This design was run with modified .lib files in place of the original ASAP7 PDK's. Gate delays, capacitances and power were changed (see the excerpt below), so these are not the results of the original ASAP7. The PDK's .lef, .gds and wire RC files are unchanged.

--- config.mk ---
export PLATFORM = asap7
export DESIGN_NAME = promediador_muestras
export DESIGN_NICKNAME = d
export VERILOG_FILES = /design/src/rtl/promediador_muestras.sv
export SDC_FILE = /design/constraint.sdc
export NUM_CORES = 1
export LEC_CHECK = 0
export BC_NLDM_LIB_FILES = /design/modified/asap7sc7p5t_AO_RVT_FF_nldm_211120.lib /design/modified/asap7sc7p5t_INVBUF_RVT_FF_nldm_220122.lib /design/modified/asap7sc7p5t_OA_RVT_FF_nldm_211120.lib /design/modified/asap7sc7p5t_SIMPLE_RVT_FF_nldm_211120.lib /design/modified/asap7sc7p5t_SEQ_RVT_FF_nldm_220123.lib
export BUFFER_PORTS_ARGS = -buffer_cell BUFx2_ASAP7_75t_R
export CAP_MARGIN = 20
export CORE_MARGIN = 0.5
export CORE_UTILIZATION = 55
export CORNER = BC
export CTS_BUF_LIST = BUFx4_ASAP7_75t_R
export CTS_CLUSTER_SIZE = 10
export DETAILED_ROUTE_END_ITERATION = 7
export PLACE_DENSITY = 0.73
export SKIP_LAST_GASP = 1
export SLEW_MARGIN = 10
export SYNTH_ARGS = -nofsm -noshare
export SYNTH_HDL_FRONTEND = slang
export SYNTH_SLANG_ARGS = --single-unit
--- constraint.sdc ---
# times in ps, capacitances in fF
create_clock -name clock -period 820 [get_ports clock]
set_input_delay 82 -clock clock [delete_from_list [all_inputs] [get_ports clock]]
set_output_delay 82 -clock clock [all_outputs]
set_load 0.5 [all_outputs]
--- src/rtl/promediador_muestras.sv ---
// Windowed averager for 12-bit signed ADC samples with a valid/ack result port.
// Define PROMEDIO_MINMAX_EN to add per-window minimum/maximum outputs.
module promediador_muestras #(
    parameter int LOG2_N = 4
) (
    input  logic        clock,
    input  logic        reset_n,
    input  logic        habilitar,
    input  logic [11:0] datos,
    input  logic        ready,
    output logic [11:0] promedio,
    output logic        promedio_valido,
    input  logic        promedio_ack,
    output logic        sobrecarga
`ifdef PROMEDIO_MINMAX_EN
    ,
    output logic [11:0] minimo,
    output logic [11:0] maximo
`endif
);

    localparam int ACC_W = 12 + LOG2_N;
    localparam int CNT_W = LOG2_N + 1;
    localparam logic [CNT_W-1:0] ULTIMA = CNT_W'((1 << LOG2_N) - 1);

    typedef enum logic {ACUM, SALIDA} estado_t;

    estado_t                 estado;
    logic                    ready_d;
    logic                    evento;
    logic signed [ACC_W-1:0] acum;
    logic signed [ACC_W-1:0] datos_ext;
    logic [CNT_W-1:0]        cuenta;

    // ready stays high for many clocks, so only its rising edge is a sample
    assign evento    = ready & ~ready_d;
    assign datos_ext = ACC_W'($signed(datos));

`ifdef PROMEDIO_MINMAX_EN
    logic signed [11:0] min_run;
    logic signed [11:0] max_run;
    logic signed [11:0] datos_s;

    assign datos_s = $signed(datos);
`endif

    always_ff @(posedge clock) begin
        if (!reset_n) begin
            estado          <= ACUM;
            ready_d         <= 1'b1;
            acum            <= '0;
            cuenta          <= '0;
            promedio        <= '0;
            promedio_valido <= 1'b0;
            sobrecarga      <= 1'b0;
`ifdef PROMEDIO_MINMAX_EN
            min_run         <= '0;
            max_run         <= '0;
            minimo          <= '0;
            maximo          <= '0;
`endif
        end else begin
            ready_d <= ready;

            // A load in SALIDA below overrides this clear when both coincide
            if (promedio_valido && promedio_ack) begin
                promedio_valido <= 1'b0;
            end

            if (!habilitar) begin
                estado  <= ACUM;
                acum    <= '0;
                cuenta  <= '0;
`ifdef PROMEDIO_MINMAX_EN
                min_run <= '0;
                max_run <= '0;
`endif
            end else begin
                case (estado)
                    ACUM: begin
                        if (evento) begin
                            acum   <= acum + datos_ext;
                            cuenta <= cuenta + CNT_W'(1);
`ifdef PROMEDIO_MINMAX_EN
                            if (cuenta == '0) begin
                                min_run <= datos_s;
                                max_run <= datos_s;
                            end else begin
                                if (datos_s < min_run) min_run <= datos_s;
                                if (datos_s > max_run) max_run <= datos_s;
                            end
`endif
                            if (cuenta == ULTIMA) begin
                                estado <= SALIDA;
                            end
                        end
                    end
                    SALIDA: begin
                        promedio        <= 12'(acum >>> LOG2_N);
                        promedio_valido <= 1'b1;
                        acum            <= '0;
                        cuenta          <= '0;
                        if (promedio_valido && !promedio_ack) begin
                            sobrecarga <= 1'b1;
                        end
`ifdef PROMEDIO_MINMAX_EN
                        minimo          <= min_run;
                        maximo          <= max_run;
`endif
                        estado          <= ACUM;
                    end
                    default: estado <= ACUM;
                endcase
            end
        end
    end

endmodule

--- asap7_excerpts/config.mk ---
# Excerpt of asap7/config.mk
# The design's config.mk overrides what is set with ?=.
export DONT_USE_CELLS          = *x1p*_ASAP7* *xp*_ASAP7*
export DONT_USE_CELLS          += SDF* ICG*
export IO_PLACER_H             ?= M4
export IO_PLACER_V             ?= M5
export MIN_ROUTING_LAYER       ?= M2
export MIN_CLK_ROUTING_LAYER   ?= M4
export MAX_ROUTING_LAYER       ?= M7
--- asap7_excerpts/tech.lef ---
# Excerpt of asap7/lef/asap7_tech_1x_201209.lef
LAYER M2
  TYPE ROUTING ;
  DIRECTION HORIZONTAL ;
  WIDTH 0.018 ;
  PITCH 0.045 0.036 ;
END M2
LAYER M3
  TYPE ROUTING ;
  DIRECTION VERTICAL ;
  PITCH 0.036 ;
  WIDTH 0.018 ;
END M3
LAYER M4
  TYPE ROUTING ;
  DIRECTION HORIZONTAL ;
  PITCH 0.048 ;
  WIDTH 0.024 ;
END M4
LAYER M5
  TYPE ROUTING ;
  DIRECTION VERTICAL ;
  PITCH 0.048 ;
  WIDTH 0.024 ;
END M5
LAYER M6
  TYPE ROUTING ;
  DIRECTION HORIZONTAL ;
  PITCH 0.064 ;
  WIDTH 0.032 ;
END M6
LAYER M7
  TYPE ROUTING ;
  DIRECTION VERTICAL ;
  PITCH 0.064 ;
  WIDTH 0.032 ;
  TYPE ROUTING ;
  DIRECTION VERTICAL ;
END M7
# Excerpt of asap7/lef/asap7sc7p5t_28_R_1x_220121a.lef
SITE asap7sc7p5t
  CLASS CORE ;
  SIZE 0.054 BY 0.270 ;
END asap7sc7p5t
--- asap7_excerpts/setRC.tcl ---
# Excerpt of asap7/setRC.tcl
# Resistance in kohm and capacitance in fF, per um of wire. Final timing uses extracted values instead.
set_layer_rc -layer M2 -resistance 4.62311E-02 -capacitance 1.84542E-01
set_layer_rc -layer M3 -resistance 3.63251E-02 -capacitance 1.53955E-01
set_layer_rc -layer M4 -resistance 2.03083E-02 -capacitance 1.89434E-01
set_layer_rc -layer M5 -resistance 1.93005E-02 -capacitance 1.71593E-01
set_layer_rc -layer M6 -resistance 1.18619E-02 -capacitance 1.76146E-01
set_layer_rc -layer M7 -resistance 1.25311E-02 -capacitance 1.47030E-01
set_wire_rc -signal -resistance 3.23151E-02 -capacitance 1.73323E-01
set_wire_rc -clock -resistance 5.13971E-02 -capacitance 1.44549E-01
--- asap7_excerpts/modified/cells.lib ---
/* modified .lib: these are not the original PDK's values */
/* An excerpt, not the whole library; the values are the modified ones that the flow read. Cells:
   for some kinds of gate, the type with the most total area after synthesis of run 1. Some cells of
   the worst setup path after synthesis of run 1 are included. Delay tables are given for some arcs
   of that path, cut to the rows and columns near its slews and loads. Where several tables fit an
   arc's edges, the slowest sets its delay; tables that set no delay on this path are left out. The
   other tables are samples, cut to their first index points. Units and nominal conditions, the same
   in each file, are given once. Everything else is left out. */
/* /design/modified/asap7sc7p5t_AO_RVT_FF_nldm_211120.lib (modified) */
library (asap7sc7p5t_AO_RVT_FF_nldm_211120) {
  delay_model : table_lookup;
  capacitive_load_unit (1,ff);
  leakage_power_unit : "1pW";
  time_unit : "1ps";
  voltage_unit : "1V";
  nom_voltage : 0.77;
  lu_table_template (delay_template_7x7_x1) {
    variable_1 : input_net_transition;
    variable_2 : total_output_net_capacitance;
  }
  cell (AO21x1_ASAP7_75t_R) {
    area : 0.08748;
    leakage_power () {
      value : 123.843;
    }
    pin (Y) {
      direction : output;
      function : "(A1 * A2) + (B)";
      max_capacitance : 46.08;
    }
    pin (A1) {
      direction : input;
      capacitance : 0.76261;
      rise_capacitance : 0.76261;
      fall_capacitance : 0.752264;
    }
    pin (A2) {
      direction : input;
      capacitance : 0.780033;
      rise_capacitance : 0.780033;
      fall_capacitance : 0.779821;
    }
    pin (B) {
      direction : input;
      capacitance : 0.780389;
      rise_capacitance : 0.770986;
      fall_capacitance : 0.780389;
    }
  }
  cell (AO21x2_ASAP7_75t_R) {
    area : 0.10206;
    pin (Y) {
      direction : output;
      function : "(A1 * A2) + (B)";
      max_capacitance : 92.16;
      timing () {
        related_pin : "A1";
        timing_sense : positive_unate;
        timing_type : combinational;
        cell_rise (delay_template_7x7_x1) {
          index_1 ("10, 20");
          index_2 ("1.44, 2.88");
          values ( \
            "21.793, 25.2599", \
            "24.1826, 27.6428" \
          );
        }
      }
    }
    pin (A1) {
      direction : input;
      capacitance : 0.762151;
      rise_capacitance : 0.762151;
      fall_capacitance : 0.753876;
    }
    pin (A2) {
      direction : input;
      capacitance : 0.781736;
      rise_capacitance : 0.781643;
      fall_capacitance : 0.781736;
    }
    pin (B) {
      direction : input;
      capacitance : 0.782048;
      rise_capacitance : 0.773198;
      fall_capacitance : 0.782048;
    }
  }
}
/* /design/modified/asap7sc7p5t_INVBUF_RVT_FF_nldm_220122.lib (modified) */
library (asap7sc7p5t_INVBUF_RVT_FF_nldm_211120) {
  lu_table_template (delay_template_7x7_x1) {
    variable_1 : input_net_transition;
    variable_2 : total_output_net_capacitance;
  }
  cell (BUFx2_ASAP7_75t_R) {
    area : 0.0729;
    leakage_power () {
      value : 168.738;
    }
    pin (Y) {
      direction : output;
      function : "A";
      max_capacitance : 92.16;
    }
    pin (A) {
      direction : input;
      capacitance : 0.715532;
      rise_capacitance : 0.715532;
      fall_capacitance : 0.715115;
    }
  }
  cell (BUFx6f_ASAP7_75t_R) {
    area : 0.1458;
    pin (Y) {
      direction : output;
      function : "A";
      max_capacitance : 184.32;
      timing () {
        related_pin : "A";
        timing_sense : positive_unate;
        timing_type : combinational;
        cell_fall (delay_template_7x7_x1) {
          index_1 ("10, 20");
          index_2 ("2.88, 5.76");
          values ( \
            "19.1121, 21.4273", \
            "23.5101, 25.8611" \
          );
        }
      }
    }
    pin (A) {
      direction : input;
      capacitance : 1.65312;
      rise_capacitance : 1.65312;
      fall_capacitance : 1.64873;
    }
  }
  cell (INVx1_ASAP7_75t_R) {
    area : 0.04374;
    leakage_power () {
      value : 63.9278;
    }
    pin (Y) {
      direction : output;
      function : "!A";
      max_capacitance : 46.08;
      timing () {
        related_pin : "A";
        timing_sense : negative_unate;
        timing_type : combinational;
        cell_rise (delay_template_7x7_x1) {
          index_1 ("5, 10, 20");
          index_2 ("1.44, 2.88, 5.76");
          values ( \
            "6.5371, 10.0635, 17.0189", \
            "8.07062, 11.5811, 18.5728", \
            "10.6302, 14.7884, 21.7837" \
          );
        }
      }
    }
    pin (A) {
      direction : input;
      capacitance : 0.752088;
      rise_capacitance : 0.752046;
      fall_capacitance : 0.752088;
    }
  }
}
/* /design/modified/asap7sc7p5t_OA_RVT_FF_nldm_211120.lib (modified) */
library (asap7sc7p5t_OA_RVT_FF_nldm_211120) {
  lu_table_template (delay_template_7x7_x1) {
    variable_1 : input_net_transition;
    variable_2 : total_output_net_capacitance;
  }
  power_lut_template (power_template_7x7_x1) {
    variable_1 : input_transition_time;
    variable_2 : total_output_net_capacitance;
  }
  cell (OA211x2_ASAP7_75t_R) {
    area : 0.11664;
    leakage_power () {
      value : 238.418;
    }
    pin (Y) {
      direction : output;
      function : "(A1 * B * C) + (A2 * B * C)";
      max_capacitance : 92.16;
      timing () {
        related_pin : "A1";
        timing_sense : positive_unate;
        timing_type : combinational;
        cell_fall (delay_template_7x7_x1) {
          index_1 ("10, 20, 40");
          index_2 ("1.44, 2.88");
          values ( \
            "30.3966, 34.0336", \
            "33.1985, 36.8135", \
            "38.5198, 42.2048" \
          );
        }
      }
      internal_power () {
        related_pin : "C";
        when : "(!A1 * A2 * B)";
        rise_power (power_template_7x7_x1) {
          index_1 ("5, 10, 20");
          index_2 ("1.44, 2.88");
          values ( \
            "0.154797, 0.158844", \
            "0.153362, 0.157272", \
            "0.15158, 0.154883" \
          );
        }
      }
    }
    pin (A1) {
      direction : input;
      capacitance : 0.616929;
      rise_capacitance : 0.611768;
      fall_capacitance : 0.616929;
    }
    pin (A2) {
      direction : input;
      capacitance : 0.650278;
      rise_capacitance : 0.649876;
      fall_capacitance : 0.650278;
    }
    pin (B) {
      direction : input;
      capacitance : 0.498199;
      rise_capacitance : 0.498199;
      fall_capacitance : 0.490532;
    }
    pin (C) {
      direction : input;
      capacitance : 0.509878;
      rise_capacitance : 0.509878;
      fall_capacitance : 0.500622;
    }
  }
}
/* /design/modified/asap7sc7p5t_SIMPLE_RVT_FF_nldm_211120.lib (modified) */
library (asap7sc7p5t_SIMPLE_RVT_FF_nldm_250407) {
  lu_table_template (delay_template_7x7) {
    variable_1 : input_net_transition;
    variable_2 : total_output_net_capacitance;
  }
  power_lut_template (power_template_7x7) {
    variable_1 : input_transition_time;
    variable_2 : total_output_net_capacitance;
  }
  cell (AND2x2_ASAP7_75t_R) {
    area : 0.08748;
    cell_leakage_power : 128.859;
    leakage_power () {
      value : 128.859;
    }
    pin (Y) {
      direction : output;
      function : "(A * B)";
      max_capacitance : 92.16;
      timing () {
        related_pin : "A";
        timing_sense : positive_unate;
        timing_type : combinational;
        cell_rise (delay_template_7x7) {
          index_1 ("5, 10, 20");
          index_2 ("1.44, 2.88, 5.76");
          values ( \
            "13.1938, 15.453, 19.3501", \
            "14.0745, 16.3315, 20.2235", \
            "15.6461, 17.9151, 21.8186" \
          );
        }
      }
    }
    pin (A) {
      direction : input;
      capacitance : 0.723875;
      rise_capacitance : 0.723875;
      fall_capacitance : 0.709422;
    }
    pin (B) {
      direction : input;
      capacitance : 0.738574;
      rise_capacitance : 0.737458;
      fall_capacitance : 0.738574;
    }
  }
  cell (FAx1_ASAP7_75t_R) {
    area : 0.20412;
    cell_leakage_power : 184.696;
    leakage_power () {
      value : 184.696;
    }
    pin (CON) {
      direction : output;
      function : "(!A * !B) + (!A * !CI) + (!B * !CI)";
      max_capacitance : 46.08;
      timing () {
        related_pin : "CI";
        timing_sense : negative_unate;
        timing_type : combinational;
        when : "(A * !B)";
        cell_fall (delay_template_7x7) {
          index_1 ("10, 20, 40");
          index_2 ("1.44, 2.88");
          values ( \
            "14.5723, 20.1912", \
            "17.3955, 23.0297", \
            "22.0179, 28.6403" \
          );
        }
      }
    }
    pin (SN) {
      direction : output;
      function : "(A * B * !CI) + (A * !B * CI) + (!A * B * CI) + (!A * !B * !CI)";
      max_capacitance : 46.08;
    }
    pin (A) {
      direction : input;
      capacitance : 2.47237;
      rise_capacitance : 2.47237;
      fall_capacitance : 2.47009;
    }
    pin (B) {
      direction : input;
      capacitance : 2.7128;
      rise_capacitance : 2.70884;
      fall_capacitance : 2.7128;
    }
    pin (CI) {
      direction : input;
      capacitance : 1.99806;
      rise_capacitance : 1.99534;
      fall_capacitance : 1.99806;
    }
  }
  cell (NAND2x1_ASAP7_75t_R) {
    area : 0.08748;
    cell_leakage_power : 168.683;
    leakage_power () {
      value : 168.683;
    }
    pin (Y) {
      direction : output;
      function : "(!A) + (!B)";
      max_capacitance : 46.08;
      timing () {
        related_pin : "B";
        timing_sense : negative_unate;
        timing_type : combinational;
        cell_rise (delay_template_7x7) {
          index_1 ("20, 40");
          index_2 ("0.72, 1.44, 2.88");
          values ( \
            "13.8638, 17.7192, 23.8254", \
            "18.395, 23.4462, 31.4625" \
          );
        }
      }
      internal_power () {
        related_pin : "B";
        rise_power (power_template_7x7) {
          index_1 ("5, 10, 20");
          index_2 ("0.72, 1.44");
          values ( \
            "0.209784, 0.229361", \
            "0.191335, 0.208321", \
            "0.184813, 0.194974" \
          );
        }
      }
    }
    pin (A) {
      direction : input;
      capacitance : 1.23004;
      rise_capacitance : 1.23004;
      fall_capacitance : 1.19165;
    }
    pin (B) {
      direction : input;
      capacitance : 1.23183;
      rise_capacitance : 1.22999;
      fall_capacitance : 1.23183;
    }
  }
  cell (NOR2x1_ASAP7_75t_R) {
    area : 0.08748;
    cell_leakage_power : 89.4522;
    leakage_power () {
      value : 89.4522;
    }
    pin (Y) {
      direction : output;
      function : "(!A * !B)";
      max_capacitance : 46.08;
      timing () {
        related_pin : "A";
        timing_sense : negative_unate;
        timing_type : combinational;
        cell_rise (delay_template_7x7) {
          index_1 ("5, 10");
          index_2 ("0.72, 1.44");
          values ( \
            "9.95342, 12.7246", \
            "11.7413, 14.6009" \
          );
        }
      }
    }
    pin (A) {
      direction : input;
      capacitance : 1.07855;
      rise_capacitance : 1.04222;
      fall_capacitance : 1.07855;
    }
    pin (B) {
      direction : input;
      capacitance : 1.09315;
      rise_capacitance : 1.09315;
      fall_capacitance : 1.09121;
    }
  }
  cell (OR2x2_ASAP7_75t_R) {
    area : 0.08748;
    pin (Y) {
      direction : output;
      function : "(A) + (B)";
      max_capacitance : 92.16;
      timing () {
        related_pin : "B";
        timing_sense : positive_unate;
        timing_type : combinational;
        cell_rise (delay_template_7x7) {
          index_1 ("10, 20");
          index_2 ("1.44, 2.88, 5.76");
          values ( \
            "20.7593, 23.9963, 29.7171", \
            "24.5906, 27.8238, 33.5477" \
          );
        }
      }
    }
    pin (A) {
      direction : input;
      capacitance : 0.608566;
      rise_capacitance : 0.595202;
      fall_capacitance : 0.608566;
    }
    pin (B) {
      direction : input;
      capacitance : 0.606365;
      rise_capacitance : 0.606365;
      fall_capacitance : 0.605759;
    }
  }
  cell (OR3x1_ASAP7_75t_R) {
    area : 0.08748;
    cell_leakage_power : 179.833;
    leakage_power () {
      value : 179.833;
    }
    pin (Y) {
      direction : output;
      function : "(A) + (B) + (C)";
      max_capacitance : 46.08;
    }
    pin (A) {
      direction : input;
      capacitance : 0.692917;
      rise_capacitance : 0.692917;
      fall_capacitance : 0.691615;
    }
    pin (B) {
      direction : input;
      capacitance : 0.649978;
      rise_capacitance : 0.637548;
      fall_capacitance : 0.649978;
    }
    pin (C) {
      direction : input;
      capacitance : 0.685044;
      rise_capacitance : 0.671153;
      fall_capacitance : 0.685044;
    }
  }
  cell (XNOR2x2_ASAP7_75t_R) {
    area : 0.16038;
    cell_leakage_power : 177.52;
    leakage_power () {
      value : 177.52;
    }
    pin (Y) {
      direction : output;
      function : "(A * B) + (!A * !B)";
      max_capacitance : 92.16;
      timing () {
        related_pin : "A";
        timing_sense : non_unate;
        timing_type : combinational;
        cell_rise (delay_template_7x7) {
          index_1 ("5, 10, 20");
          index_2 ("1.44, 2.88");
          values ( \
            "23.0162, 25.533", \
            "24.2987, 26.8215", \
            "26.5433, 29.0629" \
          );
        }
      }
    }
    pin (A) {
      direction : input;
      capacitance : 1.03895;
      rise_capacitance : 1.0328;
      fall_capacitance : 1.03895;
    }
    pin (B) {
      direction : input;
      capacitance : 0.973766;
      rise_capacitance : 0.973766;
      fall_capacitance : 0.881488;
    }
  }
}
/* /design/modified/asap7sc7p5t_SEQ_RVT_FF_nldm_220123.lib (modified) */
library (asap7sc7p5t_SEQ_RVT_FF_nldm_220123) {
  lu_table_template (delay_template_7x7) {
    variable_1 : input_net_transition;
    variable_2 : total_output_net_capacitance;
  }
  power_lut_template (passive_power_template_7x1) {
    variable_1 : input_transition_time;
  }
  cell (DFFHQNx1_ASAP7_75t_R) {
    area : 0.2916;
    leakage_power () {
      value : 307.424;
    }
    pin (QN) {
      direction : output;
      function : "IQN";
      max_capacitance : 46.08;
      timing () {
        related_pin : "CLK";
        timing_sense : non_unate;
        timing_type : rising_edge;
        cell_rise (delay_template_7x7) {
          index_1 ("5, 10");
          index_2 ("0.72, 1.44");
          values ( \
            "42.1936, 46.3577", \
            "44.1598, 48.2741" \
          );
        }
      }
    }
    pin (CLK) {
      direction : input;
      capacitance : 0.579431;
      rise_capacitance : 0.574368;
      fall_capacitance : 0.579431;
      internal_power () {
        when : "(!D * !QN)";
        fall_power (passive_power_template_7x1) {
          index_1 ("5, 10");
          values ( \
            "0.452562, 0.448909" \
          );
        }
      }
    }
    pin (D) {
      direction : input;
      capacitance : 0.689698;
      rise_capacitance : 0.689698;
      fall_capacitance : 0.687374;
    }
    ff (IQN,IQNN) {
      clocked_on : "CLK";
      next_state : "!D";
    }
  }
}
# results with the modified .lib
Word-level counts from Yosys, hierarchy flattened
Cells that the tools add are included.
{"block": "op_classes", "add_sub_neg": 2, "n_eq_ne": 2, "muxes": 10, "bitwise": 3, "reduce_logical": 6}
{"operator": "one-hot mux 16 bit (2 select lines)", "n": 1}
{"operator": "adder 16 x 12 -> 16 bit", "n": 1}
{"operator": "two-way mux 16 bit", "n": 1}
{"operator": "one-hot mux 5 bit (2 select lines)", "n": 1}
{"operator": "adder 5 x 1 -> 5 bit, second input constant", "n": 1}
{"operator": "== test 5 x 4 -> 1 bit, second input constant", "n": 1}
{"operator": "two-way mux 1 bit", "n": 5}
{"operator": "two-way mux 5 bit", "n": 1}
{"operator": "AND reduction 2 bit", "n": 2}
{"operator": "AND reduction 3 bit", "n": 1}
{"operator": "logical AND 1 bit", "n": 2}
{"operator": "!= test 2 bit, second input constant", "n": 1}
{"operator": "NOT 1 bit", "n": 2}
{"operator": "one-hot mux 1 bit (2 select lines)", "n": 1}
{"operator": "AND 1 bit", "n": 1}
{"operator": "logical NOT 1 bit", "n": 1}
{"block": "word_totals", "register_bits": 37}

Depth between registers and ports, before layout
Gate-level depths: netlist of run 1.
{"block": "depth", "depth_word": 4, "mapped_depth": 10}

Least setup slack after synthesis of run 1
Ideal clock, no wire load.
{"block": "synth_timing", "kind": "in2reg", "startpoint": "input port datos[0]", "endpoint": "register acum[14]", "setup_ps": 19.1, "arrival_ps": 314.6, "setup_slack_ps": 486.3, "stages": 10, "path_buffers": 1, "path_cell_list": "INVx1 > OR2x2 > FAx1 > MAJx2 > OA211x2 > BUFx6f > OA211x2 > OR3x1 > NAND2x1 > AO21x2"}
{"block": "synth_via", "elab_chain_cells": 3}
{"element": "start: declaration", "line_no": "9", "source": "input logic [11:0] datos,"}
{"element": "adder 16 x 12 -> 16 bit", "line_no": "82", "source": "acum <= acum + datos_ext;"}
{"element": "two-way mux 16 bit", "line_no": "81", "source": "if (evento) begin"}
{"element": "one-hot mux 16 bit (2 select lines)", "line_no": "79", "source": "case (estado)"}
{"element": "end signal: assignment", "line_no": "82"}
{"element": "end: declaration", "line_no": "31", "source": "logic signed [ACC_W-1:0] acum;"}
Every way passes these cells. The select of a mux whose other input is x is not followed.
A chain may end at the register's enable or synchronous reset.

Worst setup path after layout of run 1
{"block": "layout_timing", "startpoint": "register acum[1]", "endpoint": "register acum[9]"}
{"block": "layout_via", "elab_chain_cells": 3}
{"element": "adder 16 x 12 -> 16 bit", "line_no": "82"}
{"element": "two-way mux 16 bit", "line_no": "81"}
{"element": "one-hot mux 16 bit (2 select lines)", "line_no": "79"}
Every way passes these cells. The select of a mux whose other input is x is not followed.

The excerpt's cells in the synthesized netlist of run 1
{"cell": "DFFHQNx1", "n": 37, "area_um2": 10.789}
{"cell": "OA211x2", "n": 24, "area_um2": 2.799}
{"cell": "NAND2x1", "n": 30, "area_um2": 2.624}
{"cell": "XNOR2x2", "n": 16, "area_um2": 2.566}
{"cell": "AND2x2", "n": 25, "area_um2": 2.187}
{"cell": "INVx1", "n": 42, "area_um2": 1.837}
{"cell": "AO21x1", "n": 17, "area_um2": 1.487}
{"cell": "OR3x1", "n": 15, "area_um2": 1.312}
{"cell": "BUFx2", "n": 9, "area_um2": 0.656}
{"cell": "OR2x2", "n": 7, "area_um2": 0.612}
{"cell": "BUFx6f", "n": 4, "area_um2": 0.583}
{"cell": "AO21x2", "n": 2, "area_um2": 0.204}
{"cell": "FAx1", "n": 1, "area_um2": 0.204}
{"cell": "NOR2x1", "n": 2, "area_um2": 0.175}
{"cell": "types not in the excerpt (25)", "n": 95, "area_um2": 11.795}
{"cell": "total", "n": 326, "area_um2": 39.833}

Worst setup path after synthesis of run 1, arc by arc
Ideal clock, no wire load.
{"block": "synth_launch", "kind": "in2reg", "port_arrival_ps": 82.0}
{"cell": "INVx1", "pins": "A -> Y", "edge_in_out": "fall -> rise", "in_slew_ps": 0.0, "load_fF": 2.07, "cell_delay_ps": 6.6}
{"cell": "OR2x2", "pins": "B -> Y", "edge_in_out": "rise -> rise", "in_slew_ps": 12.2, "load_fF": 2.61, "cell_delay_ps": 24.2}
{"cell": "FAx1", "pins": "CI -> CON", "edge_in_out": "rise -> fall", "in_slew_ps": 16.1, "load_fF": 2.18, "cell_delay_ps": 19.2}
{"cell": "MAJx2", "pins": "C -> Y", "edge_in_out": "fall -> fall", "in_slew_ps": 35.1, "load_fF": 1.39, "cell_delay_ps": 24.6}
{"cell": "OA211x2", "pins": "A2 -> Y", "edge_in_out": "fall -> fall", "in_slew_ps": 8.3, "load_fF": 1.65, "cell_delay_ps": 30.6}
{"cell": "BUFx6f", "pins": "A -> Y", "edge_in_out": "fall -> fall", "in_slew_ps": 15.4, "load_fF": 5.38, "cell_delay_ps": 23.5}
{"cell": "OA211x2", "pins": "A1 -> Y", "edge_in_out": "fall -> fall", "in_slew_ps": 11.7, "load_fF": 2.09, "cell_delay_ps": 32.5}
{"cell": "OR3x1", "pins": "A -> Y", "edge_in_out": "fall -> fall", "in_slew_ps": 16.8, "load_fF": 2.02, "cell_delay_ps": 35.1}
{"cell": "NAND2x1", "pins": "B -> Y", "edge_in_out": "fall -> rise", "in_slew_ps": 21.1, "load_fF": 0.76, "cell_delay_ps": 14.3}
{"cell": "AO21x2", "pins": "A1 -> Y", "edge_in_out": "rise -> rise", "in_slew_ps": 18.2, "load_fF": 0.69, "cell_delay_ps": 21.9}
{"block": "synth_path_end", "arrival_ps": 314.6, "t_required_ps": 800.9, "setup_slack_ps": 486.3}

# results with the modified .lib
==> impl.org, run 1 <==
** Synth
- Of the total synthesized cell area, the portion taken by AND, OR, NAND and NOR gates is 25.2%.
- Complex-gate fraction of the synthesized area :: between 30% and 40%
- In the synthesized netlist the dominant register cell turns out to be DFFHQNx1_ASAP7_75t_R.
- Proportion of synthesized chip area in sequential cells :: between 20% and 30%
- Cell types with the largest area share after synthesis :: DFFHQNx1_ASAP7_75t_R (27%), OA211x2_ASAP7_75t_R (7.0%), NAND2x1_ASAP7_75t_R (6.6%)
- Share of synthesized flip-flops with an asynchronous set or reset :: 0%
- In the synthesized netlist, the number of instances is 326.
- Averaged over all synthesized cells, the footprint is 0.122 µm².
- The number of nets handed over by synthesis was about 340.
- Adder-cell area share of the yosys netlist :: less than 1%
- Of all cell types, the one taking the most synthesized area is DFFHQNx1_ASAP7_75t_R.
- Most used standard cell by instance count after synthesis :: INVx1_ASAP7_75t_R
- By count the netlist is led by INVx1_ASAP7_75t_R (42), DFFHQNx1_ASAP7_75t_R (37), NAND2x1_ASAP7_75t_R (30), AND2x2_ASAP7_75t_R (25), OA211x2_ASAP7_75t_R (24).
- The synthesized design contains 37 register bits.
- Of the total synthesized cell area, the portion taken by XOR and XNOR cells is under 10%.
- In this run, distinct cell masters in the synthesized netlist total 39.
- Of the post-synthesis cell area, the dominant cell type holds 27.1%.
- Combinational family with the most area after synthesis :: compound AO/OA/AOI/OAI gates
- Synthesized cell area :: between 30 and 40 µm²
- Warnings, synthesis :: 1

** Cells and area
- Non-Filler Cell Area, Final :: 43.2 µm²
- Share of post-route cells with drive strength above 1 :: approximately 40%
- After the last flow step, the layout net total stands at 367.
- After filler insertion, the fill cell instance count of the layout stands at a little over 400.
- From synthesis to final layout, the design area changed by 8.49%.
- Share of the core filled with cells in the final layout :: about three fifths
- Number of inserted diodes :: 0

** Clocking
- The later pin in the worst-skew pair is clocked with a latency of roughly 64 ps.
- Once the clock tree was built, the resizer swapped 0 gates to a different size.
- TritonCTS built the clock tree.
- The clock drives 37 sinks.
- Counting along the longest clock path gives a buffer depth of 2.
- Post-CTS timing repair inserted 0 buffers for setup.
- Number of buffers inserted for hold repair after clock tree synthesis :: 0
- After clock tree synthesis, the clock-pin slew on the worst setup and hold paths is approximately 28 ps.
- Clock buffer count from CTS :: 5
- Clock root cell :: BUFx4_ASAP7_75t_R
- CTS built an H-tree with a depth of 2.

** Critical path
- STA classifies the critical path startpoint as a flop.
- Origin of the critical flop-to-flop path :: acum[1]
- For the worst flop-to-flop path, the logic depth is 6.
- Maximum fanout encountered on the critical timing path :: 5
- Across all register-to-register paths, the minimum setup slack is roughly 510 ps.
- Arrival @ worst endpoint :: 375 ps
- STA puts the critical path data required time at roughly 880 ps.
- Launching instance or port of the critical path :: acum[1]
- RR Endpoint :: acum[9]
- Critical path endpoint category :: flop
- The setup path with the least slack is of type reg -> reg.
- Following the worst setup path forward leads to its endpoint at acum[9].

** Timing
- Count of final max-slew check failures :: 0
- Final clock period utilization by the worst path :: between 30% and 40%
- Fin. Hold Viols :: 0
- For the pin with the worst max-slew slack, the measured transition is between 200 and 250 ps.
- The routed design could run at a clock period as short as between 300 and 400 ps.
- For the final routed database, the setup TNS stands at 0 ps.
- Setup repair after global routing left no endpoint under its margin.
- On the final layout, the worst clock skew is between 4 and 5 ps.
- Setup violations remaining at the end of the flow were counted as 0.
- Max frequency :: roughly 3200 MHz
- Worst slack on hold paths :: 36.9 ps
- Slew Limit Headroom :: between 30% and 40%

** Global routing
- Global routing consumed, over all layers together, under 10% of the routing resources.
- Global routing finished with a remaining overflow of 0.
- The number of global-route vias before repair came to about 2.5k.
- The first global-routing pass estimated 1130 µm of wire.
- Entering global routing, the biggest net connects 23 pins.

** Floorplan
- The core region is about 70 µm².
- Die boundary width :: between 9 and 10 µm
- From bottom edge to top edge, the die measures between 9 and 10 µm.
- Starting density of the core :: a little under three fifths
- The floorplan step defined a die boundary enclosing 90.4 µm².
- 31 I/O pins were placed.
- The initialized floorplan defines 31 standard-cell rows.

** Route
- Remaining number of nets flagged by the antenna check after routing :: 0
- After detailed routing, the average wire length per cell comes to about 1.7 µm.
- The pre-antenna-repair detailed-routing pass consisted of 4 iterations.
- Via density per instance :: 6.92
- For this run, design rule violations remaining after detail routing come to 0.
- Via total after detailed routing :: ~2.9k
- The final layout contains routed wiring with a total length of between 700 and 800 µm.
- For this block, the initial DRC count from the detailed router was 47.
- Total routed wire length on the M2 layer :: a little under 300 µm
- Wire segments on M4 add up to about 54 µm in the final route.
- M3 routed WL :: ~350 µm

** Run
- Reported max-cap violation count :: 0

** Pwr
- Total power per unit cell area :: 2420 mW/mm²
- Worst IR drop on VDD :: just under 0.7 mV
- Tot Pwr :: about 0.00010 W
- Leakage :: 55.2 nW

** Worst hold path
- The path class of the tightest hold or removal check is in -> reg.

** Placed design
- The count of buffers added on input and output ports is 30.
- Once detailed placement completed, the half-perimeter wirelength came to around 540 µm.
- Once placement finished, the instance area stood at 42.5 µm².
- Routability-driven placement finished with a final weighted congestion of between 0.5 and 0.6.

** Run status
- Run status :: completed
-- worst min path at each step --
stage               to  cells after the start       from
6_report       ready_d                      3      ready
5_1_grt        ready_d                      3      ready
3_3_place_gp    estado                      1  cuenta[4]
3_5_place_dp    estado                      1  cuenta[4]
4_1_cts        ready_d                      3      ready
2_1_floorplan   estado                      1  cuenta[4]
-- power breakdown --
group / internal [W] / switching (W)
clock: 0.0000125 / 0.0000271
combinational: 0.00000767 / 0.0000138
sequential: 0.0000424 / 0.00000112
-- logic make-up after synthesis --
kind of cell    after synthesis
fa+ha+maj                     2
xor+xnor                     19
compound gates               99
flops                        37
buf+inv                      57
simple gates                112
-- registers in the layout, summed over array words and instances (netlist names) --
signal,cells
acum,16
promedio,12
cuenta,5
estado,1
promedio_valido,1
ready_d,1
sobrecarga,1
-- final cells by class --
| class | instances | area (µm²) | area share (%) |
|---|---|---|---|
| multi-input combinational | 232 | 25.8 | 59.8 |
| sequential | 37 | 10.8 | 25.0 |
| timing repair buffer | 30 | 2.19 | 5.06 |
| inverter | 43 | 1.90 | 4.39 |
| tap | 62 | 1.81 | 4.18 |
| clock buffer | 5 | 0.510 | 1.18 |
| clock inverter | 3 | 0.204 | 0.472 |
-- layer usage --
layer	part of all wire, %	global-route usage, %	up-vias
M4	7.5	2.12	20
M1	-	-	1186
M6	0	0	0
M5	1.8	2.11	0
M2	41	24.0	1518
M3	49	20.0	129
M7	0	0	-
-- cells in the final DEF (no fill, tap or decap), types with 9 or more instances in the layout --
cell,Yosys,routed
INVx1_ASAP7_75t_R,42,42
DFFHQNx1_ASAP7_75t_R,37,37
NAND2x1_ASAP7_75t_R,30,30
BUFx2_ASAP7_75t_R,9,30
AND2x2_ASAP7_75t_R,25,25
OA211x2_ASAP7_75t_R,24,24
AND3x1_ASAP7_75t_R,21,21
AO21x1_ASAP7_75t_R,17,17
XNOR2x2_ASAP7_75t_R,16,16
OR3x1_ASAP7_75t_R,15,15
OA21x2_ASAP7_75t_R,12,12
AO22x1_ASAP7_75t_R,9,9
OAI21x1_ASAP7_75t_R,9,9
-- stage by stage --
stage                     setup slack, ps  std cells
final                                 507        412
after floorplan                       486        326
after global placement                471        404
after detailed placement              470        404
after global routing                  499        412
after CTS                             509        412
-- worst max-delay path: stages (launching register included) --
cell	delay [ps]
DFFHQNx1_ASAP7_75t_R	69
OA211x2_ASAP7_75t_R	54
AOI211x1_ASAP7_75t_R	42
AOI21x1_ASAP7_75t_R	36
AO21x1_ASAP7_75t_R	39
OA211x2_ASAP7_75t_R	41
OR3x1_ASAP7_75t_R	29
Power figures use the tool's default switching activity.
==> run 2, diff against run 1 <==
--- a/config.mk
+++ b/config.mk
@@ -14,7 +14,7 @@
 export CTS_BUF_LIST = BUFx4_ASAP7_75t_R
 export CTS_CLUSTER_SIZE = 10
 export DETAILED_ROUTE_END_ITERATION = 7
-export PLACE_DENSITY = 0.73
+export PLACE_DENSITY = 0.76
 export SKIP_LAST_GASP = 1
 export SLEW_MARGIN = 10
 export SYNTH_ARGS = -nofsm -noshare
==> constraint.sdc (replaced) <==
# times in ps, capacitances in fF
create_clock -name clock -period 274 [get_ports clock]
set_input_delay 27.4 -clock clock [delete_from_list [all_inputs] [get_ports clock]]
set_output_delay 27.4 -clock clock [all_outputs]
set_load 0.5 [all_outputs]
# results with the modified .lib
==> run 2 against run 1 <==
Compared with the run above: the flow now finishes with violations (negative setup slack); sequential share of layout area shrank 2.1 points; die area is the same; cell count grew 11%; utilization grew 6.1 points; worst hold slack lost 27 ps; sequential power grew to 3.0 times the previous value; routed wire length grew 9.6%; global-route usage grew 1.1 points; sequential cell count is the same; cell area grew 9.9%; count of clock-buffer cells in the layout is the same; total power grew to 3.2 times the previous value.
==> impl.org, run 2 (synthesis results as in run 1) <==
** Run status
- Run status: finished with violations (was completed).
- Violations in the final reports :: negative setup slack

** Timing
- The setup slack after layout came to -13.3 ps (was 507 ps).
- The final period utilization was 105% (was 38.2%).
- The count of pins over their slew limit was 0 (unchanged).
- Summed negative setup slack over all endpoints :: -56.2 ps (was 0 ps)
- Unrepaired setup endpoints after global routing: true (was false).
- Final critical-path required period :: 287 ps (was 313 ps)
- The transition time at the pin with the least slew margin is 80.3 ps (was 215 ps).
- The worst-case headroom to the max-slew limit was 74.9% (was 32.8%).
- The number of failing setup endpoints in the final timing report was 9 (was 0).
- Clock skew after layout :: 4.16 ps (was 4.19 ps)
- The count of final hold-check violations is 0 (unchanged).
- The highest achievable clock rate was 3480 MHz (was 3200 MHz).

** Critical path
- Category of cells accounting for the largest share of critical-path delay :: compound AO/OA/AOI/OAI gates (unchanged)
- The minimum setup slack among reg-to-reg paths was -13 ps (was 507 ps).
- Max stage delay cell, worst path :: DFFHQNx1_ASAP7_75t_R (unchanged)
- The critical path startpoint was acum[0] (was acum[1]).
- Worst Setup EP :: acum[14] (was acum[9])
- The data required time at the worst endpoint was 329 ps (was 883 ps).
- The category of the most critical setup path is reg -> reg (unchanged).
- RR Endpoint :: acum[14] (was acum[9])
- Launching element type of the critical path :: flop (unchanged)
- Slowest Stage Delay on Critical Path :: 56 ps (was 69 ps)
- Arrival @ worst endpoint :: 342 ps (was 375 ps)
- Crit path buf inv count :: 0 (unchanged)
- The most common cell type on the critical path is OA211x2_ASAP7_75t_R (unchanged).
- Critical path endpoint category :: flop (unchanged)
- CP cell instances: OR2x2 > FAx1 > MAJx2 > OA211x2 > OA211x2 > OR3x1 > NAND2x1 > AO21x2 (was OA211x2 > AOI211x1 > AOI21x1 > AO21x1 > OA211x2 > OR3x1).
- R2R cell count :: 8 (was 6)
- Maximum fanout encountered on the critical timing path :: 4 (was 5)
- The number of gates on the worst path with buffers counted came to 8 (was 6).
- Origin of the critical flop-to-flop path :: acum[0] (was acum[1])

** Floorplan
- Number of top-level pins :: 31 (unchanged)
- The effective utilization at floorplan was 56.5% (unchanged).
- The number of rows in the core area was 31 (unchanged).
- The chip width was 9.51 µm (unchanged).
- Die Y :: 9.51 µm (unchanged)
- Core ar. :: 70.5 µm² (unchanged)
- Floorplan die area :: 90.4 µm² (unchanged)

** Route
- Length of the first detailed-routing pass in iterations :: 2 (was 4)
- The detailed-routing wirelength on M2 came to 281 µm (was 295 µm).
- Remaining number of nets flagged by the antenna check after routing :: 0 (unchanged)
- The violation count after the first detailed-routing iteration came to 68 (was 47).
- Sum of M4 wire segment lengths after detailed routing :: 67 µm (was 54 µm)
- M3 routed WL :: 421 µm (was 352 µm)
- The detail-routed via count per cell came to 6.95 (was 6.92).
- The number of DRC violations after detailed routing came to 0 (unchanged).
- The sum of routed wire length over all layers is 785 µm (was 716 µm).
- The routed length per placed instance came to 1.72 µm (was 1.74 µm).
- Via total after detailed routing :: 3175 (was 2853)

** Clocking
- Maximum clock insertion buffer count :: 2 (unchanged)
- The clock tree from TritonCTS was built (unchanged).
- The clock latency on the worst-skew pair is 65 ps (was 64 ps).
- The clock-pin transition on the worst setup and hold timing paths is 30 ps (was 28 ps).
- Num Clock Sinks :: 37 (unchanged)
- The cell chosen for the clock root is BUFx4_ASAP7_75t_R (unchanged).
- Clock buffer count from CTS :: 5 (unchanged)
- The H-tree level count came to 2 (unchanged).

** Cells and area
- Registers with the most flip-flops: acum (16), promedio (12), cuenta (5) (unchanged).
- The final core utilization was 67.4% (was 61.3%).
- The final-stage net count was 412 (was 367).
- The fraction of layout instances using a drive strength above 1 is 49.6% (was 40.0%).
- The most common cell after layout, fill and taps aside is INVx1_ASAP7_75t_R (unchanged).
- Area Overhead vs Synth :: 19.3% (was 8.49%)
- The register with the highest flop count is acum (unchanged).
- Commonest cells after routing, fill and taps aside: INVx1_ASAP7_75t_R (40), BUFx3_ASAP7_75t_R (39), BUFx2_ASAP7_75t_R (33) (was INVx1_ASAP7_75t_R (42), DFFHQNx1_ASAP7_75t_R (37), NAND2x1_ASAP7_75t_R (30), BUFx2_ASAP7_75t_R (30), AND2x2_ASAP7_75t_R (25)).
- Largest register FFs :: 16 (unchanged)
- Number of inserted diodes :: 0 (unchanged)

** Placed design
- Number of input and output port buffers inserted :: 30 (unchanged)
- The placer congestion estimate came to 0.553 (was 0.561).
- The placed wire-length estimate after detailed placement came to 621 µm (was 539 µm).

** Global routing
- Total overflow reported by the global router :: 0 (unchanged)
- First-pass GRT wire length :: 1250 µm (was 1130 µm)
- The number of global-route vias before repair was 2895 (was 2520).
- The maximum number of pins on one net before global-route repair came to 22 (was 23).
- The global-route total usage across every layer was 11.1% (was 9.94%).

** Pwr
- The cell leakage power is 65.8 nW (was 55.2 nW).
- Total power per unit cell area :: 7020 mW/mm² (was 2420 mW/mm²)
- Worst IR drop on VDD :: 2.61 mV (was 0.678 mV)
- The total power of the final layout is 0.000333 W (was 0.000105 W).

** Worst hold path
- The worst hold path class was in -> reg (unchanged).

** Run
- Reported max-cap violation count :: 0 (unchanged)
==> run 2: what timing repair did <==
action	in CTS	in global routing
resized for setup	3	1
hold endpoints to repair	2	0
gates cloned	0	0
endpoints found under the setup margin	9	10
hold buffers	3	0
setup buffers	5	1
pin swaps	14	4
==> run 2: stage by stage <==
step	instance area, µm²	instances	hold slack [ps]	setup WS (ps)
after detailed placement	45.9	440	45.4	-22.3
final	47.5	457	9.45	-13.3
after CTS	47.4	456	8.31	-11.0
after global placement	45.9	440	43.8	-17.7
after floorplan	39.9	326	26.5	-25.6
after global routing	47.5	457	8.66	-18.3
==> run 2: per-layer routing <==
metal | part of all wire [%] | GRT usage (%) | vias up
M1 | - | - | 1275
M3 | 54 | 24.5 | 184
M7 | 0 | 0 | -
M5 | 1.9 | 2.49 | 0
M2 | 36 | 24.0 | 1695
M6 | 0 | 0 | 0
M4 | 8.5 | 2.16 | 21
==> run 2: area by class of cell <==
class                   count  area [µm²]
multi-input cells         232        25.9
fillers                   422        23.0
flip-flops and latches     37        10.9
repair buffers             75        6.25
inverters                  43        1.92
well taps                  62        1.81
clock buffers               5       0.510
clock inverters             3       0.262
==> run 2: worst min path at each step <==
stage | start | cells past startpoint | end | slack [ps]
2_1_floorplan | ready | 2 | ready_d | 26
3_3_place_gp | cuenta[4] | 1 | estado | 44
3_5_place_dp | cuenta[4] | 1 | estado | 45
4_1_cts | datos[6] | 4 | acum[6] | 8
5_1_grt | datos[5] | 4 | acum[5] | 9
6_report | datos[6] | 4 | acum[6] | 9
==> run 2: tightest hold or removal path, delay by kind of cell <==
family / cells / cell delay, ps
and+or+nand+nor: 1 / 11
AOI/OAI and AO/OA: 1 / 9
xor gates and xnor gates: 1 / 23
buffers and inverters: 1 / 21
==> run 2: where the power goes <==
part           total [W]  switching (W)  internal [W]
Sequential      0.000130     0.00000265      0.000127
Combinational  0.0000750      0.0000457     0.0000293
Clock           0.000129      0.0000888     0.0000400
Total           0.000333       0.000137      0.000196
==> run 3, diff against run 2 <==
--- a/config.mk
+++ b/config.mk
@@ -15,8 +15,8 @@
 export CTS_CLUSTER_SIZE = 10
 export DETAILED_ROUTE_END_ITERATION = 7
 export PLACE_DENSITY = 0.76
+export SETUP_SLACK_MARGIN = 15.0
 export SKIP_LAST_GASP = 1
-export SLEW_MARGIN = 10
 export SYNTH_ARGS = -nofsm -noshare
 export SYNTH_HDL_FRONTEND = slang
 export SYNTH_SLANG_ARGS = --single-unit
# results with the modified .lib
==> run 3 against run 2 <==
Compared with the run above: the flow still finishes with violations (negative setup slack); register-to-register slack about the same; combinational power rose by 0.7%; fmax is 0.22% lower; critical path type unchanged.
==> impl.org, run 3 (synthesis results as in run 1) <==
** Route
- Via density per instance :: 6.75 (was 6.95)
- The detailed-routing wirelength on M2 was 277 µm (was 281 µm).
- The uppermost layer routed was M5 (unchanged).
- The via count of the routed design came to 3119 (was 3175).
- DRC viols :: 0 (unchanged)
- The first-pass detailed-route iteration total is 4 (was 2).
- Remaining number of nets flagged by the antenna check after routing :: 0 (unchanged)
- The sum of routed wire length over all layers came to 763 µm (was 785 µm).
- The routed length per placed instance is 1.65 µm (was 1.72 µm).
- M3 routed WL :: 404 µm (was 421 µm)
- Drt first-iter violations :: 66 (was 68)
- Sum of M4 wire segment lengths after detailed routing :: 62 µm (was 67 µm)

** Floorplan
- The chip width is 9.51 µm (unchanged).
- The height of the die is 9.51 µm (unchanged).
- Floorplan die area :: 90.4 µm² (unchanged)
- Core ar. :: 70.5 µm² (unchanged)
- Number of top-level pins :: 31 (unchanged)
- Placement row count :: 31 (unchanged)
- Starting density of the core :: 56.5% (unchanged)

** Critical path
- The category of the most critical setup path is reg -> reg (unchanged).
- The endpoint type of the worst setup path is a flop (unchanged).
- The data required time at the worst endpoint was 329 ps (about the same).
- The worst-path maximum fanout is 6 (was 4).
- Launching element type of the critical path :: flop (unchanged)
- Arrival @ worst endpoint :: 343 ps (was 342 ps)

** Global routing
- Via count of the first global-routing pass :: 2918 (was 2895)
- First-pass GRT wire length :: 1220 µm (was 1250 µm)
- The maximum number of pins on one net before global-route repair came to 22 (unchanged).
- Global router's overall resource usage :: 10.7% (was 11.1%)
- The aggregate global routing overflow is 0 (unchanged).

** Cells and area
- Largest register FFs :: 16 (unchanged)
- Area Overhead vs Synth :: 20.7% (was 19.3%)
- The final cell count without fillers came to 462 (was 457).
- Commonest cells after routing, fill and taps aside: BUFx3_ASAP7_75t_R (44), INVx1_ASAP7_75t_R (40), BUFx2_ASAP7_75t_R (33) (was INVx1_ASAP7_75t_R (40), BUFx3_ASAP7_75t_R (39), BUFx2_ASAP7_75t_R (33)).
- Number of inserted diodes :: 0 (unchanged)
- The most common cell after layout, fill and taps aside is BUFx3_ASAP7_75t_R (was INVx1_ASAP7_75t_R).
- The count of fill cells added during filler insertion is 398 (was 422).
- The flip-flop and latch area is 10.9 µm² (about the same).
- Registers with the most flip-flops: acum (16), promedio (12), cuenta (5) (unchanged).
- Share of post-route cells with drive strength above 1 :: 51.5% (was 49.6%)
- The final-stage net count came to 417 (was 412).
- Register containing the most flip-flops in the final layout :: acum (unchanged)
- Multi-input gate area :: 26.0 µm² (was 25.9 µm²)

** Timing
- Clock skew after layout :: 3.94 ps (was 4.16 ps)
- Unrepaired setup endpoints after global routing :: true (unchanged)
- Count of final max-slew check failures :: 0 (unchanged)
- The count of final hold-check violations came to 0 (unchanged).
- The worst-case headroom to the max-slew limit is 76.1% (was 74.9%).
- The clock period minus worst slack came to 288 ps (was 287 ps).
- Final setup slack of the worst path :: -14.0 ps (was -13.3 ps)
- The final period utilization was 105% (about the same).
- Max frequency :: 3470 MHz (was 3480 MHz)
- The number of failing setup endpoints in the final timing report is 7 (was 9).
- Actual transition at the worst max-transition pin :: 76.5 ps (was 80.3 ps)

** Run status
- Violations in the final reports :: negative setup slack (unchanged)
- Run status :: finished with violations (unchanged)

** Pwr
- The net switching fraction of the power is 41.0% (was 41.1%).
- Clock network power share :: 38.5% (was 38.6%)
- The power dissipated by switching net loads came to 0.000137 W (about the same).
- Worst IR drop on VDD :: 2.89 mV (was 2.61 mV)
- The proportion of power drawn by combinational gates was 22.6% (was 22.5%).
- The cell leakage power was 67.6 nW (was 65.8 nW).
- The power density of the placed cells was 6940 mW/mm² (was 7020 mW/mm²).
- Relative contribution of sequential cells to total power :: 38.9% (about the same)
- Pint :: 0.000197 W (was 0.000196 W)

** Clocking
- Num Clock Sinks :: 37 (unchanged)
- The clock latency on the worst-skew pair came to 65 ps (about the same).
- CTS H-tree depth :: 2 (unchanged)
- The clock-pin transition on the worst setup and hold timing paths came to 30 ps (about the same).
- Clock buffer count from CTS :: 5 (unchanged)
- The cell chosen for the clock root is BUFx4_ASAP7_75t_R (unchanged).
- Maximum clock insertion buffer count :: 2 (unchanged)
- CTS tree :: built (unchanged)

** Placed design
- The total placed cells including tap cells was 442 (was 440).
- Number of input and output port buffers inserted :: 30 (unchanged)
- Final weighted congestion of routability-driven global placement :: 0.599 (was 0.553)
- The placed wire-length estimate after detailed placement was 601 µm (was 621 µm).
- The worst setup slack before clock tree synthesis was -21.4 ps (was -22.3 ps).

** Worst hold path
- HP Class :: in -> reg (unchanged)

** Run
- Reported max-cap violation count :: 0 (unchanged)
-- run 3: cell count changes in the layout (fill, tap and decap cells not counted), sizes merged --
cell,delta
BUF,+5
-- run 3: final timing paths --
| path | startpoint | to | slack, ps | depth (start not counted) |
|---|---|---|---|---|
| max | acum[0] | acum[14] | -14 | 8 |
| min | datos[5] | acum[5] | 10 | 4 |
| max reg2reg | acum[0] | acum[14] | -14 | 8 |
| min reg2reg | cuenta[4] | estado | 45 | 1 |
-- run 3: critical path: stages, from the launching register on --
cell and delay (ps):
DFFHQNx1_ASAP7_75t_R 55, OR2x2_ASAP7_75t_R 29, FAx1_ASAP7_75t_R 20, MAJx2_ASAP7_75t_R 25, OA211x2_ASAP7_75t_R 38, OA211x2_ASAP7_75t_R 37, OR3x1_ASAP7_75t_R 36, NAND2x1_ASAP7_75t_R 15
AO21x2_ASAP7_75t_R 22
-- run 3: cell type report --
type | instances | share of cell area [%]
Sequential cell | 37 | 22.7
Clock buffer | 5 | 1.06
Clock inverter | 3 | 0.546
Inverter | 43 | 4.00
Multi-Input combinational cell | 232 | 54.0
Timing Repair Buffer | 80 | 13.9
Tap cell | 62 | 3.76
-- run 3: what timing repair did --
action	CTS	global route
endpoints found under the setup margin	12	12
hold endpoints to repair	2	0
hold buffers	3	0
pin swaps	13	12
gates resized for setup	4	3
setup buffers	5	4
-- run 3: power by group through the flow --
stage / clock network (W) / registers (W) / logic, W
after detailed placement: 0 / 0.000135 / 0.0000721
after CTS: 0.000129 / 0.000130 / 0.0000742
after global placement: 0 / 0.000135 / 0.0000715
after floorplan: 0 / 0.000134 / 0.0000537
after global routing: 0.000135 / 0.000130 / 0.0000783
final: 0.000128 / 0.000130 / 0.0000755
-- run 3: per-stage QoR --
stage / instance area, µm² / utilization, % / power [W] / setup TNS, ps / hold slack (ps)
detailed placement: 46.1 / 65.4 / 0.000207 / -90.3 / 44.0
CTS: 47.6 / 67.5 / 0.000333 / -47.1 / 8.91
finish: 48.1 / 68.2 / 0.000334 / -47.4 / 10.4
global route: 48.1 / 68.2 / 0.000343 / -98.0 / 9.30
global placement: 46.1 / 65.4 / 0.000206 / -70.7 / 43.6
floorplan: 40.0 / - / 0.000188 / -62.3 / 26.5
-- run 3: metal layers --
| metal | vias to the layer above | global-route usage (%) |
|---|---|---|
| M1 | 1285 | - |
| M6 | 0 | 0 |
| M5 | 0 | 2.54 |
| M7 | - | 0 |
| M4 | 27 | 1.98 |
| M2 | 1640 | 22.7 |
| M3 | 167 | 24.1 |
